$ cat src/rtl/padd_tap_sink_if.sv
// Valid/ready stream carrying symmetric pair sums and their pair index.
interface padd_tap_sink_if #(
    parameter int unsigned WIDTH = 18,
    parameter int unsigned NTAPS = 8
);
    localparam int unsigned IDXW = (NTAPS / 2 > 1) ? $clog2(NTAPS / 2) : 1;

    logic [WIDTH-1:0] dout;
    logic [IDXW-1:0]  pair_idx;
    logic             dout_valid;
    logic             dout_ready;

    modport master (output dout, output pair_idx, output dout_valid, input dout_ready);
    modport slave  (input dout, input pair_idx, input dout_valid, output dout_ready);
endinterface

$ cat src/rtl/padd_tap_sink.sv
// Tail of the pre-adder shift chain: NTAPS-deep delay line that snapshots each full
// window and streams the symmetric pair sums shadow[k] + shadow[NTAPS-1-k].
module padd_tap_sink #(
    parameter int unsigned WIDTH = 18,
    parameter int unsigned NTAPS = 8
) (
    input  logic                 clk,
    input  logic                 reset,
    input  logic                 ce,
    input  logic [WIDTH-1:0]     si,
    output logic [WIDTH-1:0]     so,
    padd_tap_sink_if.master      stream,
    output logic                 busy,
    output logic                 overrun
);
    localparam int unsigned NPAIR = NTAPS / 2;
    localparam int unsigned IDXW  = (NPAIR > 1) ? $clog2(NPAIR) : 1;
    localparam int unsigned FW    = $clog2(NTAPS + 1);

    localparam logic [0:0] S_IDLE = 1'b0;
    localparam logic [0:0] S_EMIT = 1'b1;

    logic [0:0]       state;
    logic [FW-1:0]    fill;
    logic [WIDTH-1:0] tap    [NTAPS];
    logic [WIDTH-1:0] shadow [NTAPS];

    logic [WIDTH-1:0] shifted [NTAPS];
    logic [FW-1:0]    fill_inc;
    logic             win;
    logic             hs;
    logic             last;
    logic [WIDTH-1:0] snap_sum;
    logic [WIDTH-1:0] next_sum;
    int               nidx;

    always_comb begin
        shifted[0] = si;
        for (int k = 1; k < int'(NTAPS); k++) begin
            shifted[k] = tap[k-1];
        end
    end

    always_comb begin
        fill_inc = (fill == FW'(NTAPS)) ? fill : fill + FW'(1);
        win      = ce && (fill_inc == FW'(NTAPS));
        hs       = stream.dout_valid && stream.dout_ready;
        last     = (stream.pair_idx == IDXW'(NPAIR - 1));
        // Pair 0 comes straight from the post-shift taps, so no bubble after a snapshot.
        snap_sum = shifted[0] + shifted[NTAPS-1];
        nidx     = int'(stream.pair_idx) + 1;
        if (nidx > int'(NPAIR) - 1) begin
            nidx = int'(NPAIR) - 1;
        end
        next_sum = shadow[nidx] + shadow[int'(NTAPS) - 1 - nidx];
    end

    assign so = tap[NTAPS-1];

    always_ff @(posedge clk) begin
        if (reset) begin
            state             <= S_IDLE;
            fill              <= '0;
            stream.dout       <= '0;
            stream.pair_idx   <= '0;
            stream.dout_valid <= 1'b0;
            busy              <= 1'b0;
            overrun           <= 1'b0;
            for (int k = 0; k < int'(NTAPS); k++) begin
                tap[k]    <= '0;
                shadow[k] <= '0;
            end
        end else begin
            overrun <= 1'b0;
            if (ce) begin
                tap  <= shifted;
                fill <= fill_inc;
            end
            case (state)
                S_IDLE: begin
                    if (win) begin
                        shadow            <= shifted;
                        stream.dout       <= snap_sum;
                        stream.pair_idx   <= '0;
                        stream.dout_valid <= 1'b1;
                        busy              <= 1'b1;
                        state             <= S_EMIT;
                    end
                end
                S_EMIT: begin
                    if (hs && !last) begin
                        stream.dout     <= next_sum;
                        stream.pair_idx <= stream.pair_idx + IDXW'(1);
                    end else if (hs && last) begin
                        if (win) begin
                            shadow          <= shifted;
                            stream.dout     <= snap_sum;
                            stream.pair_idx <= '0;
                        end else begin
                            stream.dout_valid <= 1'b0;
                            busy              <= 1'b0;
                            state             <= S_IDLE;
                        end
                    end
                    // Window completed while the previous one is still draining: drop it.
                    if (win && !(hs && last)) begin
                        overrun <= 1'b1;
                    end
                end
                default: state <= S_IDLE;
            endcase
        end
    end
endmodule

$ cat src/flat_wrapper.sv
// flat-port wrapper written by rule: the top's interface ports become plain ports
module padd_tap_sink_flat 
#(
    parameter int unsigned WIDTH = 18,
    parameter int unsigned NTAPS = 8
)
  (clk, reset, ce, si, so, busy, overrun, stream_dout, stream_pair_idx, stream_dout_valid, stream_dout_ready);
  padd_tap_sink_if #(.WIDTH(WIDTH), .NTAPS(NTAPS)) stream_i ();
  input  logic clk;
  input  logic reset;
  input  logic ce;
  input  logic [WIDTH-1:0] si;
  output logic [WIDTH-1:0] so;
  output logic busy;
  output logic overrun;
  output wire logic [$bits(stream_i.dout)-1:0] stream_dout;
  output wire logic [$bits(stream_i.pair_idx)-1:0] stream_pair_idx;
  output wire logic [$bits(stream_i.dout_valid)-1:0] stream_dout_valid;
  input wire logic [$bits(stream_i.dout_ready)-1:0] stream_dout_ready;
  assign stream_dout = stream_i.dout;
  assign stream_pair_idx = stream_i.pair_idx;
  assign stream_dout_valid = stream_i.dout_valid;
  assign stream_i.dout_ready = stream_dout_ready;
  padd_tap_sink #(.WIDTH(WIDTH), .NTAPS(NTAPS)) u_core (.clk(clk), .reset(reset), .ce(ce), .si(si), .so(so), .stream(stream_i), .busy(busy), .overrun(overrun));
endmodule
$ cat config.mk
export PLATFORM = asap7
export DESIGN_NAME = padd_tap_sink_flat
export DESIGN_NICKNAME = d
export VERILOG_FILES = /design/src/rtl/padd_tap_sink_if.sv /design/src/rtl/padd_tap_sink.sv /design/src/flat_wrapper.sv
export SDC_FILE = /design/constraint.sdc
export NUM_CORES = 1
export LEC_CHECK = 0
export ABC_AREA = 1
export BUFFER_PORTS_ARGS = -buffer_cell BUFx2_ASAP7_75t_R
export CAP_MARGIN = 10
export CORE_ASPECT_RATIO = 0.75
export CORE_MARGIN = 1
export CORE_UTILIZATION = 40
export CORNER = BC
export DETAILED_ROUTE_END_ITERATION = 16
export REMOVE_ABC_BUFFERS = 1
export SYNTH_ARGS = -nofsm -noshare
export SYNTH_HDL_FRONTEND = slang
export SYNTH_SLANG_ARGS = --single-unit
$ cat constraint.sdc
# times in ps, capacitances in fF
create_clock -name clk -period 338 [get_ports clk]
set_input_delay 0 -clock clk [delete_from_list [all_inputs] [get_ports clk]]
set_output_delay 0 -clock clk [all_outputs]
set_load 1 [all_outputs]
==> impl_summary.md, run 1 <==
Synth
The number of different library cells in the post-synthesis netlist is 38. The average cell area after synthesis is 0.1235 um^2. The dominant register cell in the synthesized netlist is DFFHQNx1. In the synthesized netlist, the number of instances is approximately 1700. The proportion of register bits with asynchronous set or reset after synthesis is 0.

The total of flip-flops plus latches after synthesis is 279. For this run, the number of Yosys warnings is 1. The mapped netlist covers about 210 um^2. The proportion of synthesized chip area in sequential cells is 0.3817.

Critical path
The maximum cell stage delay along the critical path is 59 ps. The standard cell with the maximum stage delay on the critical path is DFFHQNx2. The endpoint class of the critical path is a flip-flop. The number of buffers and inverters on the critical path is 1. Data on the critical path is required at its endpoint by between 300 and 400 ps. The largest fanout of any net on the critical path is 23. The kind of cell adding the most delay to the critical path is simple AND/OR/NAND/NOR gates. By startpoint and endpoint, the worst setup path is classified as reg -> reg.

The critical path goes through NAND2x2, BUFx6f, OAI22x1, NOR2x1, XOR2x2, NAND2x1, NOR2x2, NAND3x1, NAND2x1, XOR2x2, AO21x1, AOI21x1. For the worst setup path, the data arrival time is ~380 ps. STA classifies the critical path startpoint as a flip-flop.

Detailed routing
In the routed layout, each cell is associated on average with a via count of around 7.1. The final wirelength is around 4.4 mm. The count of unresolved DRC violations after routing is 0.

The count of nets left with antenna violations once routing finished came out at 0. The overall via count from detail_route is roughly 14000. Before antenna repair, the detailed router went through 3 iterations. Dividing the detail-routed wire length by the instance count gives ~2.2 um. The number of DRC markers after the initial detailed-route iteration is just under 300.

Clocking
The master cell of the clock root buffer is BUFx8. CTS built an H-tree with a depth of 1. TritonCTS built the clock tree. After clock tree synthesis, the clock-pin slew on the worst setup and hold paths is 15 ps.

At the later pin of the worst-skew pair, clock insertion delay measures 67 ps. The post-CTS setup repair buffer count is 0. The number of buffers added by the clock tree synthesis step is 16. The worst-case clock buffer depth is 3.

The sink count of the clock tree is around 280.

Die
After floorplanning, the core was divided into 73 placement rows. The floorplan die area is around 630 um^2. From bottom edge to top edge, the die measures ~22 um.

The floorplan step set the die width to roughly 29 um. For this configuration, the core starts out at a cell density of 0.4062. The floorplan step defined a core boundary enclosing roughly 520 um^2. 63 I/O pins were placed.

Timing
The final hold violation count is 0. The achievable clock frequency is about 3000 MHz. Setup repair after global routing left no endpoint under its margin. Setup violations remaining at the end of the flow were counted as 0. Dividing the final minimum period by the clock period gives 0.9812. The final max-slew violation count came to 43. The worst slew margin relative to its limit is -0.2225. On the final layout, the worst clock skew is 7.591 ps.

The final critical-path required period is 331.6 ps. The measured slew at the worst slew-check pin is just under 400 ps.

Placed design
The number of port buffers is 62. The global placer's final weighted congestion is roughly 0.57. The HPWL after detailed placement is 3.066 mm.

Run
Across the run, the number of max-cap violations was 0.

Finish
Fill cells in the final layout number 2695. Summing all flip-flop and latch instances after layout gives just over 80 um^2. The repair_antennas step left the layout with diodes totalling 0. At the end of the flow the core is filled with cells to 0.4435. The multi-input combinational cells in the finished layout cover a total of about 110 um^2. The top cell types in the final layout, fill and taps aside, are OA21x2, INVx1, DFFHQNx1, BUFx2, AOI21x1. The area growth from synthesis to layout is 9.195%. The final layout contains roughly 1900 nets.

The library cell used most frequently in the layout, excluding fill and tap cells, is OA21x2. The layout cell share with drive strength beyond 1 is 0.4150.

Power
Across the VDD grid, the largest voltage drop is between 0.005 and 0.006 V. The leakage power total is between 150 and 200 nW. The power density normalized to cell area is 12530 nW/um^2. The total chip power is about 0.0029 W.

GRT
In the global route stage, overall resource usage came out at 0.08385. Global routing finished with a remaining overflow of 0. The via count of the first global-routing pass is roughly 13000.

The first global-routing pass estimated 6.941 mm of wire. The largest net degree at the start of global routing is 85.

Outcome
The run finished, with violations left. The checks that failed: max-slew violations.

Hold path
The type of the tightest min-delay check is in -> reg.
[registers in the layout, indices dropped and copies added (netlist names)]
signal and flops:
u_core.shadow 108, u_core.fill 4, u_core.stream.dout 18, u_core.stream.pair_idx 2, u_core.overrun 1, u_core.state 1, u_core.shifted 126, u_core.busy 1
u_core.so 18
[synth_stat cells, types with 2 or more instances]
| library cell | instances | area (um^2) |
|---|---|---|
| NAND2x1 | 110 | 9.623 |
| NAND2x2 | 8 | 1.166 |
| OA211x2 | 2 | 0.2333 |
| BUFx4f | 4 | 0.4666 |
| NAND3x1 | 15 | 2.406 |
| BUFx2 | 89 | 6.488 |
| MAJx2 | 4 | 0.5249 |
| OA22x2 | 3 | 0.4374 |
| BUFx6f | 9 | 1.312 |
| AO21x1 | 108 | 9.448 |
| DFFHQNx1 | 279 | 81.36 |
| OA21x2 | 414 | 42.25 |
| OAI22x1 | 6 | 0.8748 |
| XNOR2x2 | 25 | 4.010 |
| AND2x2 | 41 | 3.587 |
| XOR2x2 | 19 | 3.047 |
| NOR2x2 | 4 | 0.5832 |
| INVx2 | 3 | 0.1750 |
| INVx1 | 280 | 12.25 |
| AOI21x1 | 115 | 13.41 |
| OAI21x1 | 65 | 7.582 |
| AO221x1 | 3 | 0.4374 |
| OR2x2 | 14 | 1.225 |
| NOR2x1 | 80 | 6.998 |
| AND3x1 | 9 | 0.7873 |
| FAx1 | 2 | 0.4082 |
| AOI221x1 | 3 | 0.6124 |
[final timing paths]
path | from | endpoint | slack, ps | cells past startpoint
max | u_core.stream.pair_idx[1] | u_core.stream.dout[9] | 6 | 12
min | reset | u_core.stream.dout[16] | 5 | 4
max reg2reg | u_core.stream.pair_idx[1] | u_core.stream.dout[9] | 6 | 12
min reg2reg | u_core.shadow[77] | u_core.shadow[77] | 36 | 1
[final cells by class]
type,instances,share of cell area
Clock buffer,24,0.02951
Clock inverter,4,0.002757
Inverter,286,0.05495
Multi-Input combinational cell,1057,0.4757
Sequential cell,279,0.3497
Tap cell,183,0.02293
Timing Repair Buffer,191,0.06441
[layer usage]
layer	routed length, um	vias to the layer above	GRT usage
M1	-	5780	-
M2	2112	8101	0.2312
M3	1926	512	0.1528
M4	303	70	0.01547
M5	69	0	0.009389
M6	0	0	0
M7	0	-	0
[through the flow]
step	instances	TNS (ps)	setup slack (ps)	hold slack [ps]	cell area (um^2)
floorplan	1622	-49466	-367.0	-5.266	204.8
global placement	1899	0	21.41	18.73	218.1
detailed placement	1899	0	14.71	18.57	218.1
CTS	2024	0	8.753	0.1426	232.7
global route	2024	0	1.701	3.348	232.7
finish	2024	0	6.350	4.814	232.7
[worst min-delay path, delay by kind of cell]
family	cells	cell delay, ps
AOI/OAI and AO/OA	1	11
buffers and inverters	3	68
[power by group]
group	switching (W)	leakage [nW]	internal, W
combinational	0.000247	99.5	0.000246
sequential	0.0000365	45.5	0.00133
clock	0.000469	7.24	0.000585
total	0.000753	152	0.00216
[cell families (layout without fill, tap and decap cells)]
family,Yosys count,after routing,share of synthesized area
flops,279,279,0.3817
fa+ha+maj,6,6,0.004378
buf+inv,389,505,0.09879
compound gates,722,722,0.3553
simple gates,283,283,0.1250
xor+xnor,46,46,0.03475
[repair_timing]
item / in CTS / in global routing
hold buffers: 97 / 0
resized for setup: 0 / 2
hold endpoints to repair: 58 / 0
setup endpoints to repair: 0 / 6
(Power assumes the default switching activity.)
==> inputs of run 2 (changes only) <==
--- a/config.mk
+++ b/config.mk
@@ -13,6 +13,7 @@
 export CORE_UTILIZATION = 40
 export CORNER = BC
 export DETAILED_ROUTE_END_ITERATION = 16
+export PLACE_DENSITY = 0.59
 export REMOVE_ABC_BUFFERS = 1
 export SYNTH_ARGS = -nofsm -noshare
 export SYNTH_HDL_FRONTEND = slang
==> run 2 against run 1 <==
Net effect: non-clock buffer count up 13; critical path depth up 2; design area up 0.41%; largest power group unchanged; sequential cell count unchanged; clock skew down 0.87 ps; the flow now finishes without violations; clock power down 4%; core utilization up 0.18 points; worst hold slack worse by 0.36 ps.
==> impl_summary.md, run 2 (synthesized netlist as in run 1, its figures left out) <==
Outcome
The flow ran to the end, and the final reports show no timing, DRC or antenna violations.

Finish
The number of diodes added for antenna fixing is 0 (unchanged). Compared with the post-synthesis result, the final layout area differs by 9.639%. The library cells used most frequently in the layout, excluding fill and tap cells, are OA21x2, INVx1, DFFHQNx1, BUFx2, AOI21x1. The final instance area is 233.7 um^2 (+0.41%).

The fill cell instance count of the final layout came to 2773 (+2.9%). The layout cell share with drive strength beyond 1 is 0.4188 (+0.003789). The most common cell after layout, fill and taps aside is OA21x2. The non-filler instance count after layout is 2036 (+0.59%). The fraction of the core area covered by cells at the end of the flow is 0.4453 (+0.001806). The layout net count came to 1868 (+0.70%). The number of flip-flops under the largest register name is 126 (unchanged).

Critical path
For this design, the slowest cell found on the critical path is DFFHQNx2. The type of the worst setup path is reg -> reg. The data required time at the worst endpoint is 387 ps (about the same). Among the stages of the critical path, the cell type that occurs most often is OAI21x1. The signal on the critical path passes through NAND2x2, OR2x2, NAND3x1, NAND2x1, INVx2, FAx1, INVx1, OAI21x1, OAI21x1, AO21x1, AO21x1, XOR2x2, OAI21x1, AOI21x1.

The worst setup path is launched from a flip-flop. The endpoint class of the critical path is a flip-flop. The data arrival time of the critical path is 370 ps (-11 ps).

The register-to-register setup slack came to 17 ps (+11 ps). The maximum cell stage delay along the critical path is 61 ps (+2 ps). The largest fanout of any net on the critical path is 9 (-61%).

Hold path
The min-delay analysis places its worst path in the category in -> reg.

Detailed routing
The post-route antenna net violation count came to 0 (unchanged). The M3 wirelength from detailed routing is 1.944 mm (+0.93%). The number of detailed-routing iterations run before antenna repair is 4 (+1). The final wirelength is 4.398 mm (-0.34%). The routed length per instance was 2.160 um (-0.93%). The count of unresolved DRC violations after routing is 0 (unchanged). The M2 wire length is 2.130 mm (+0.85%). The M4 wire length is 249 um (-18%). The number of DRC markers after the initial detailed-route iteration came to 236 (-18%). The overall via count from detail_route is 14410 (-0.36%). The detail-routed via count per cell is 7.078 (-0.95%). Routed signal wires occupy layers up through M5.

Placed design
The HPWL reported at the end of detailed placement was 3.117 mm (+1.7%). The instance area at placement is 218.6 um^2 (+0.24%). The global placer's final weighted congestion is 0.5716 (about the same). The cell count after placement was 1905 (+0.32%). The number of port buffers is 62 (unchanged). The worst-case setup slack after placement is 15.15 ps (+0.4422 ps).

Timing
The period utilization is 0.9493 (-0.03192). Setup repair after global routing left no endpoint under its margin. The final max-slew violation count was 0 (-100%). The achievable clock frequency is 3117 MHz (+3.4%).

The worst setup margin was 17.14 ps (+10.79 ps). The sum of negative setup slack is 0 ps (unchanged). The worst slew margin relative to its limit is 0.2740 (+0.4965). The measured slew at the worst slew-check pin is 232.3 ps (-158.9 ps).

The total of endpoints with negative setup slack in the final report is 0 (unchanged). The final critical-path required period is 320.9 ps (-10.79 ps). The final hold violation count is 0 (unchanged). The worst setup skew after layout is 6.717 ps (-0.8742 ps).

GRT
The total global routing track utilization is 0.08329 (-0.0005600). The via count of the first global-routing pass is 13120 (+0.49%). The first-pass GRT wire length is 6.918 mm (-0.33%). The total global routing overflow is 0 (unchanged). The largest net degree at the start of global routing is 88 (+3.5%).

Clocking
The clock insertion delay at the later pin of the skew report came to 67 ps (about the same). The number of buffers added by the clock tree synthesis step was 16 (unchanged). The clock-pin transition on the worst setup and hold timing paths was 16 ps (about the same).

The worst-case clock buffer depth is 3 (unchanged). The sink count of the clock tree was 279 (unchanged). CTS placed an instance of BUFx8 at the clock tree root. The CTS tree is built. The number of H-tree levels is 1 (unchanged).

Power
The largest voltage drop on the vdd net is 0.007240 V (+39%). The leakage power total is 154.0 nW (+1.1%). The power density normalized to cell area is 12290 nW/um^2 (-1.9%).

Die
The starting density of the core was 0.4062 (unchanged). The cell row count is 73 (unchanged). The core footprint is 524.7 um^2 (unchanged). The floorplan die area is 630.1 um^2 (unchanged). The die span in x is 28.65 um (unchanged). The number of primary I/O pins came to 63 (unchanged). The vertical die dimension came to 21.99 um (unchanged).

Run
The number of max-cap violations was 0 (unchanged).
run 2: cell types whose count changed in the layout (fill, tap and decap cells not counted):
cell	before	now
INVx6	2	1
INVx3	5	4
BUFx6f	10	11
BUFx3	23	37
BUFx4f	2	3
CKINVDCx6p67	0	1
CKINVDCx16	0	1
BUFx12	1	2
BUFx24	3	1
BUFx2	159	157
CKINVDCx10	1	0
run 2: stage by stage:
stage / hold WS, ps / power (W)
finish: 4.452 / 0.002872
global route: 1.800 / 0.002939
CTS: 0.5671 / 0.002881
detailed placement: 18.83 / 0.001877
global placement: 19.01 / 0.001876
floorplan: -5.266 / 0.001842
run 2: path summary, 6_finish.rpt:
path,from,end,cells past startpoint
worst max-delay path,u_core.stream.pair_idx[1],u_core.stream.dout[10],14
worst min-delay path,si[16],u_core.shifted[124],6
worst max register to register,u_core.stream.pair_idx[1],u_core.stream.dout[10],14
worst min register to register,u_core.shadow[87],u_core.shadow[87],1
run 2: worst max-delay path, delay by kind of cell (launching register included):
family / cells / cell delay (ps)
AND/OR/NAND/NOR: 4 / 81
buffers and inverters: 2 / 27
flip-flops: 1 / 61
XOR/XNOR: 1 / 24
AO/OA/AOI/OAI: 6 / 91
adder cells (fa/ha/maj): 1 / 17
run 2: cell type report:
type	instances	area, um^2	area share
Inverter	286	12.79	0.05472
Multi-Input combinational cell	1057	110.7	0.4738
Clock inverter	3	0.8894	0.003806
Tap cell	183	5.336	0.02284
Timing Repair Buffer	204	16.21	0.06939
Sequential cell	279	81.39	0.3483
Clock buffer	24	6.342	0.02714
run 2: timing repair:
| item | CTS | global route |
|---|---|---|
| resized for setup | 0 | 2 |
| hold endpoints to repair | 63 | 0 |
| setup endpoints to repair | 0 | 3 |
| hold buffers | 95 | 0 |
| setup buffers | 0 | 9 |
run 2: where the power goes:
part           switching [W]  total [W]  internal (W)
registers          0.0000372    0.00137       0.00133
clock network       0.000474    0.00101      0.000535
logic               0.000247   0.000494      0.000246
run 2: metal layers:
| metal | up-vias | GRT usage |
|---|---|---|
| M1 | 5803 | - |
| M2 | 8062 | 0.2288 |
| M3 | 472 | 0.1541 |
| M4 | 74 | 0.01250 |
| M5 | 0 | 0.01035 |
| M6 | 0 | 0 |
| M7 | - | 0 |
==> inputs of run 3 (changes only) <==
--- a/config.mk
+++ b/config.mk
@@ -13,7 +13,7 @@
 export CORE_UTILIZATION = 40
 export CORNER = BC
 export DETAILED_ROUTE_END_ITERATION = 16
-export PLACE_DENSITY = 0.59
+export PLACE_DENSITY = 0.56
 export REMOVE_ABC_BUFFERS = 1
 export SYNTH_ARGS = -nofsm -noshare
 export SYNTH_HDL_FRONTEND = slang
==> run 3 against run 2 <==
Net effect: die area stayed put; maximum frequency is 2.7% lower; sequential share of layout area is 0.18 points higher; combinational power is 0.8% higher; setup slack worse by 9.0 ps; worst hold slack worse by 1.1 ps; non-clock buffer count is 12 lower; clock skew is 0.14 ps higher; count of clock-buffer cells in the layout is 1 lower; clock power is 4% lower; via count is 0.87% higher; largest cell class unchanged.
==> impl_summary.md, run 3 (synthesized netlist as in run 1, its figures left out) <==
Finish
The fraction of the core area covered by cells at the end of the flow is 0.4428 (-0.002501). The number of flip-flops under the largest register name is 126 (unchanged). The layout cell share with drive strength beyond 1 is 0.4139 (-0.004875). The non-filler instance count after layout is 2024 (-0.59%). In the layout the commonest cells are OA21x2, DFFHQNx1, INVx1, BUFx2, AOI21x1.

The fill cell instance count of the final layout is 2772 (-0.036%). Leaving out fill and tap cells, the most frequent cell in the layout is OA21x2. The layout net count is 1856 (-0.64%).

The number of diodes added for antenna fixing was 0 (unchanged). The layout overhead on the synthesized area is 9.024%.

Clocking
The post-CTS setup repair buffer count is 0 (unchanged). The master cell of the clock root buffer is BUFx8. The sink count of the clock tree is 279 (unchanged). TritonCTS built the clock tree. The number of buffers added by the clock tree synthesis step was 16 (unchanged). The worst-case clock buffer depth is 3 (unchanged).

The clock insertion delay at the later pin of the skew report is 68 ps (about the same). The number of H-tree levels is 1 (unchanged). The clock-pin transition on the worst setup and hold timing paths is 15 ps (about the same).

GRT
The largest net degree at the start of global routing was 88 (unchanged). The total global routing track utilization is 0.08663 (+0.003347). The total global routing overflow was 0 (unchanged).

The first-pass GRT wire length was 7.088 mm (+2.5%). The via count of the first global-routing pass is 13110 (-0.069%).

Die
The cell row count is 73 (unchanged). The number of primary I/O pins is 63 (unchanged). The core footprint was 524.7 um^2 (unchanged). The die span in x is 28.65 um (unchanged). The starting density of the core is 0.4062 (unchanged).

The floorplan die area is 630.1 um^2 (unchanged). The vertical die dimension is 21.99 um (unchanged).

Detailed routing
The M2 wire length is 2.246 mm (+5.4%). The number of detailed-routing iterations run before antenna repair is 4 (unchanged). The M3 wirelength from detailed routing is 1.971 mm (+1.4%). The post-route antenna net violation count is 0 (unchanged). The detail-routed via count per cell is 7.182 (+1.5%). The routed length per instance is 2.262 um (+4.7%). The overall via count from detail_route is 14540 (+0.87%).

The number of DRC markers after the initial detailed-route iteration is 257 (+8.9%). The final wirelength came to 4.578 mm (+4.1%). The count of unresolved DRC violations after routing is 0 (unchanged). The M4 wire length was 280 um (+12%).

Critical path
The kind of start point of the critical path is a flip-flop. In this run the critical register-to-register path is launched from u_core.stream.pair_idx[0]. In this run the critical register-to-register path is captured at u_core.stream.dout[9]. The data required time at the worst endpoint is 390 ps (+3 ps). The depth of the worst register-to-register path is 12 (-2). STA classifies the critical path endpoint as a flip-flop.

The largest fanout of any net on the critical path was 14 (+5). The data arrival time of the critical path was 382 ps (+12 ps). The worst setup path is of the reg -> reg kind. The register-to-register setup slack is 8 ps (-9 ps).

Timing
The final hold violation count is 0 (unchanged). The period utilization is 0.9760 (+0.02668). The worst setup skew after layout is 6.856 ps (+0.1389 ps). The measured slew at the worst slew-check pin is 294.5 ps (+62.14 ps). The worst slew margin relative to its limit came to 0.07979 (-0.1942). Setup repair after global routing left no endpoint under its margin. The achievable clock frequency is 3031 MHz (-2.7%). The final max-slew violation count came to 0 (unchanged). The total of endpoints with negative setup slack in the final report came to 0 (unchanged). The final critical-path required period is 329.9 ps (+9.018 ps).

The worst hold slack after final layout is 3.354 ps (-1.097 ps).

Power
The largest voltage drop on the vdd net is 0.006365 V (-12%). The leakage power total came to 152.0 nW (-1.2%). The power density normalized to cell area is 12210 nW/um^2 (-0.66%).

Hold path
The cell depth of the worst hold path was 6 (unchanged). The tightest min-delay check is of the in -> reg type. In this run the most critical hold path is launched from si[4]. For hold timing, the worst endpoint is u_core.shifted[112].

Placed design
The cell count after placement was 1901 (-0.21%). The number of port buffers was 62 (unchanged). The HPWL reported at the end of detailed placement was 3.132 mm (+0.48%). The global placer's final weighted congestion came to 0.5634 (-1.4%).

Outcome
The run finished with clean final reports.

Run
The number of max-cap violations is 0 (unchanged).
## run 3: cell count changes in the layout (fill, tap and decap cells not counted)
cell,delta
CKINVDCx6p67,-1
BUFx3,-16
BUFx4f,-2
BUFx12,-1
CKINVDCx5p33,+1
BUFx6f,+3
CKINVDCx10,+1
INVx5,-1
DFFHQNx1,+2
CKINVDCx16,-1
INVx3,+2
BUFx2,+3
DFFHQNx2,-2
## run 3: worst max path at each step
| stage | start | endpoint | slack [ps] | cells after the start |
|---|---|---|---|---|
| floorplan | u_core.stream.pair_idx[1] | u_core.stream.dout[5] | -367 | 9 |
| global placement | u_core.stream.pair_idx[0] | u_core.stream.dout[10] | 24 | 14 |
| detailed placement | u_core.stream.pair_idx[0] | u_core.stream.dout[17] | 20 | 14 |
| CTS | u_core.stream.pair_idx[0] | u_core.stream.dout[10] | 17 | 14 |
| global route | u_core.stream.pair_idx[0] | u_core.stream.dout[9] | 2 | 12 |
| finish | u_core.stream.pair_idx[0] | u_core.stream.dout[9] | 8 | 12 |
## run 3: per-layer routing
layer,part of all wire,track usage,vias to the layer above
M2,0.49,0.2424,8181
M5,0.017,0.01028,0
M4,0.061,0.01462,67
M6,0,0,0
M3,0.43,0.1557,509
M7,0,0,-
M1,-,-,5779
## run 3: final cells by class
type	instances	area (um^2)	area share
clock buffers	23	6.022	0.02592
clock inverters	4	0.8165	0.003514
inverters	286	12.79	0.05503
multi-input cells	1057	110.7	0.4765
flip-flops and latches	279	81.36	0.3502
well taps	183	5.336	0.02297
repair buffers	192	15.32	0.06595
## run 3: power by group
group          internal, W  total (W)  leakage (nW)  switching [W]
clock network     0.000506   0.000969          6.29       0.000463
logic             0.000250   0.000498           100       0.000249
registers          0.00133    0.00137          45.4      0.0000369
total              0.00209    0.00284           152       0.000748
## run 3: through the flow
stage          instance area [um^2]  power, W  setup slack, ps  setup TNS (ps)
3_5_place_dp                  218.5  0.001879            19.74               0
4_1_cts                       232.3  0.002851            16.69               0
2_1_floorplan                 204.8  0.001842           -367.0          -49466
3_3_place_gp                  218.5  0.001878            23.72               0
5_1_grt                       232.3  0.002909            2.340               0
6_report                      232.3  0.002837            8.123               0
## run 3: repair_timing
action / 4_1_cts / 5_1_grt
setup endpoints to repair: 0 / 0
gates resized for setup: 0 / 0
hold buffers: 96 / 0
hold endpoints to repair: 53 / 0
## run 3: critical path, cell delays in order (launching register included)
cell and delay [ps]:
DFFHQNx1 65, NOR2x2 35, BUFx6f 25, AOI21x1 16, NAND2x1 14, XOR2x2 25
NAND2x1 22, NOR2x2 19, NAND3x1 17, NAND2x1 13, XOR2x2 22, AO21x1 15
AOI21x1 9
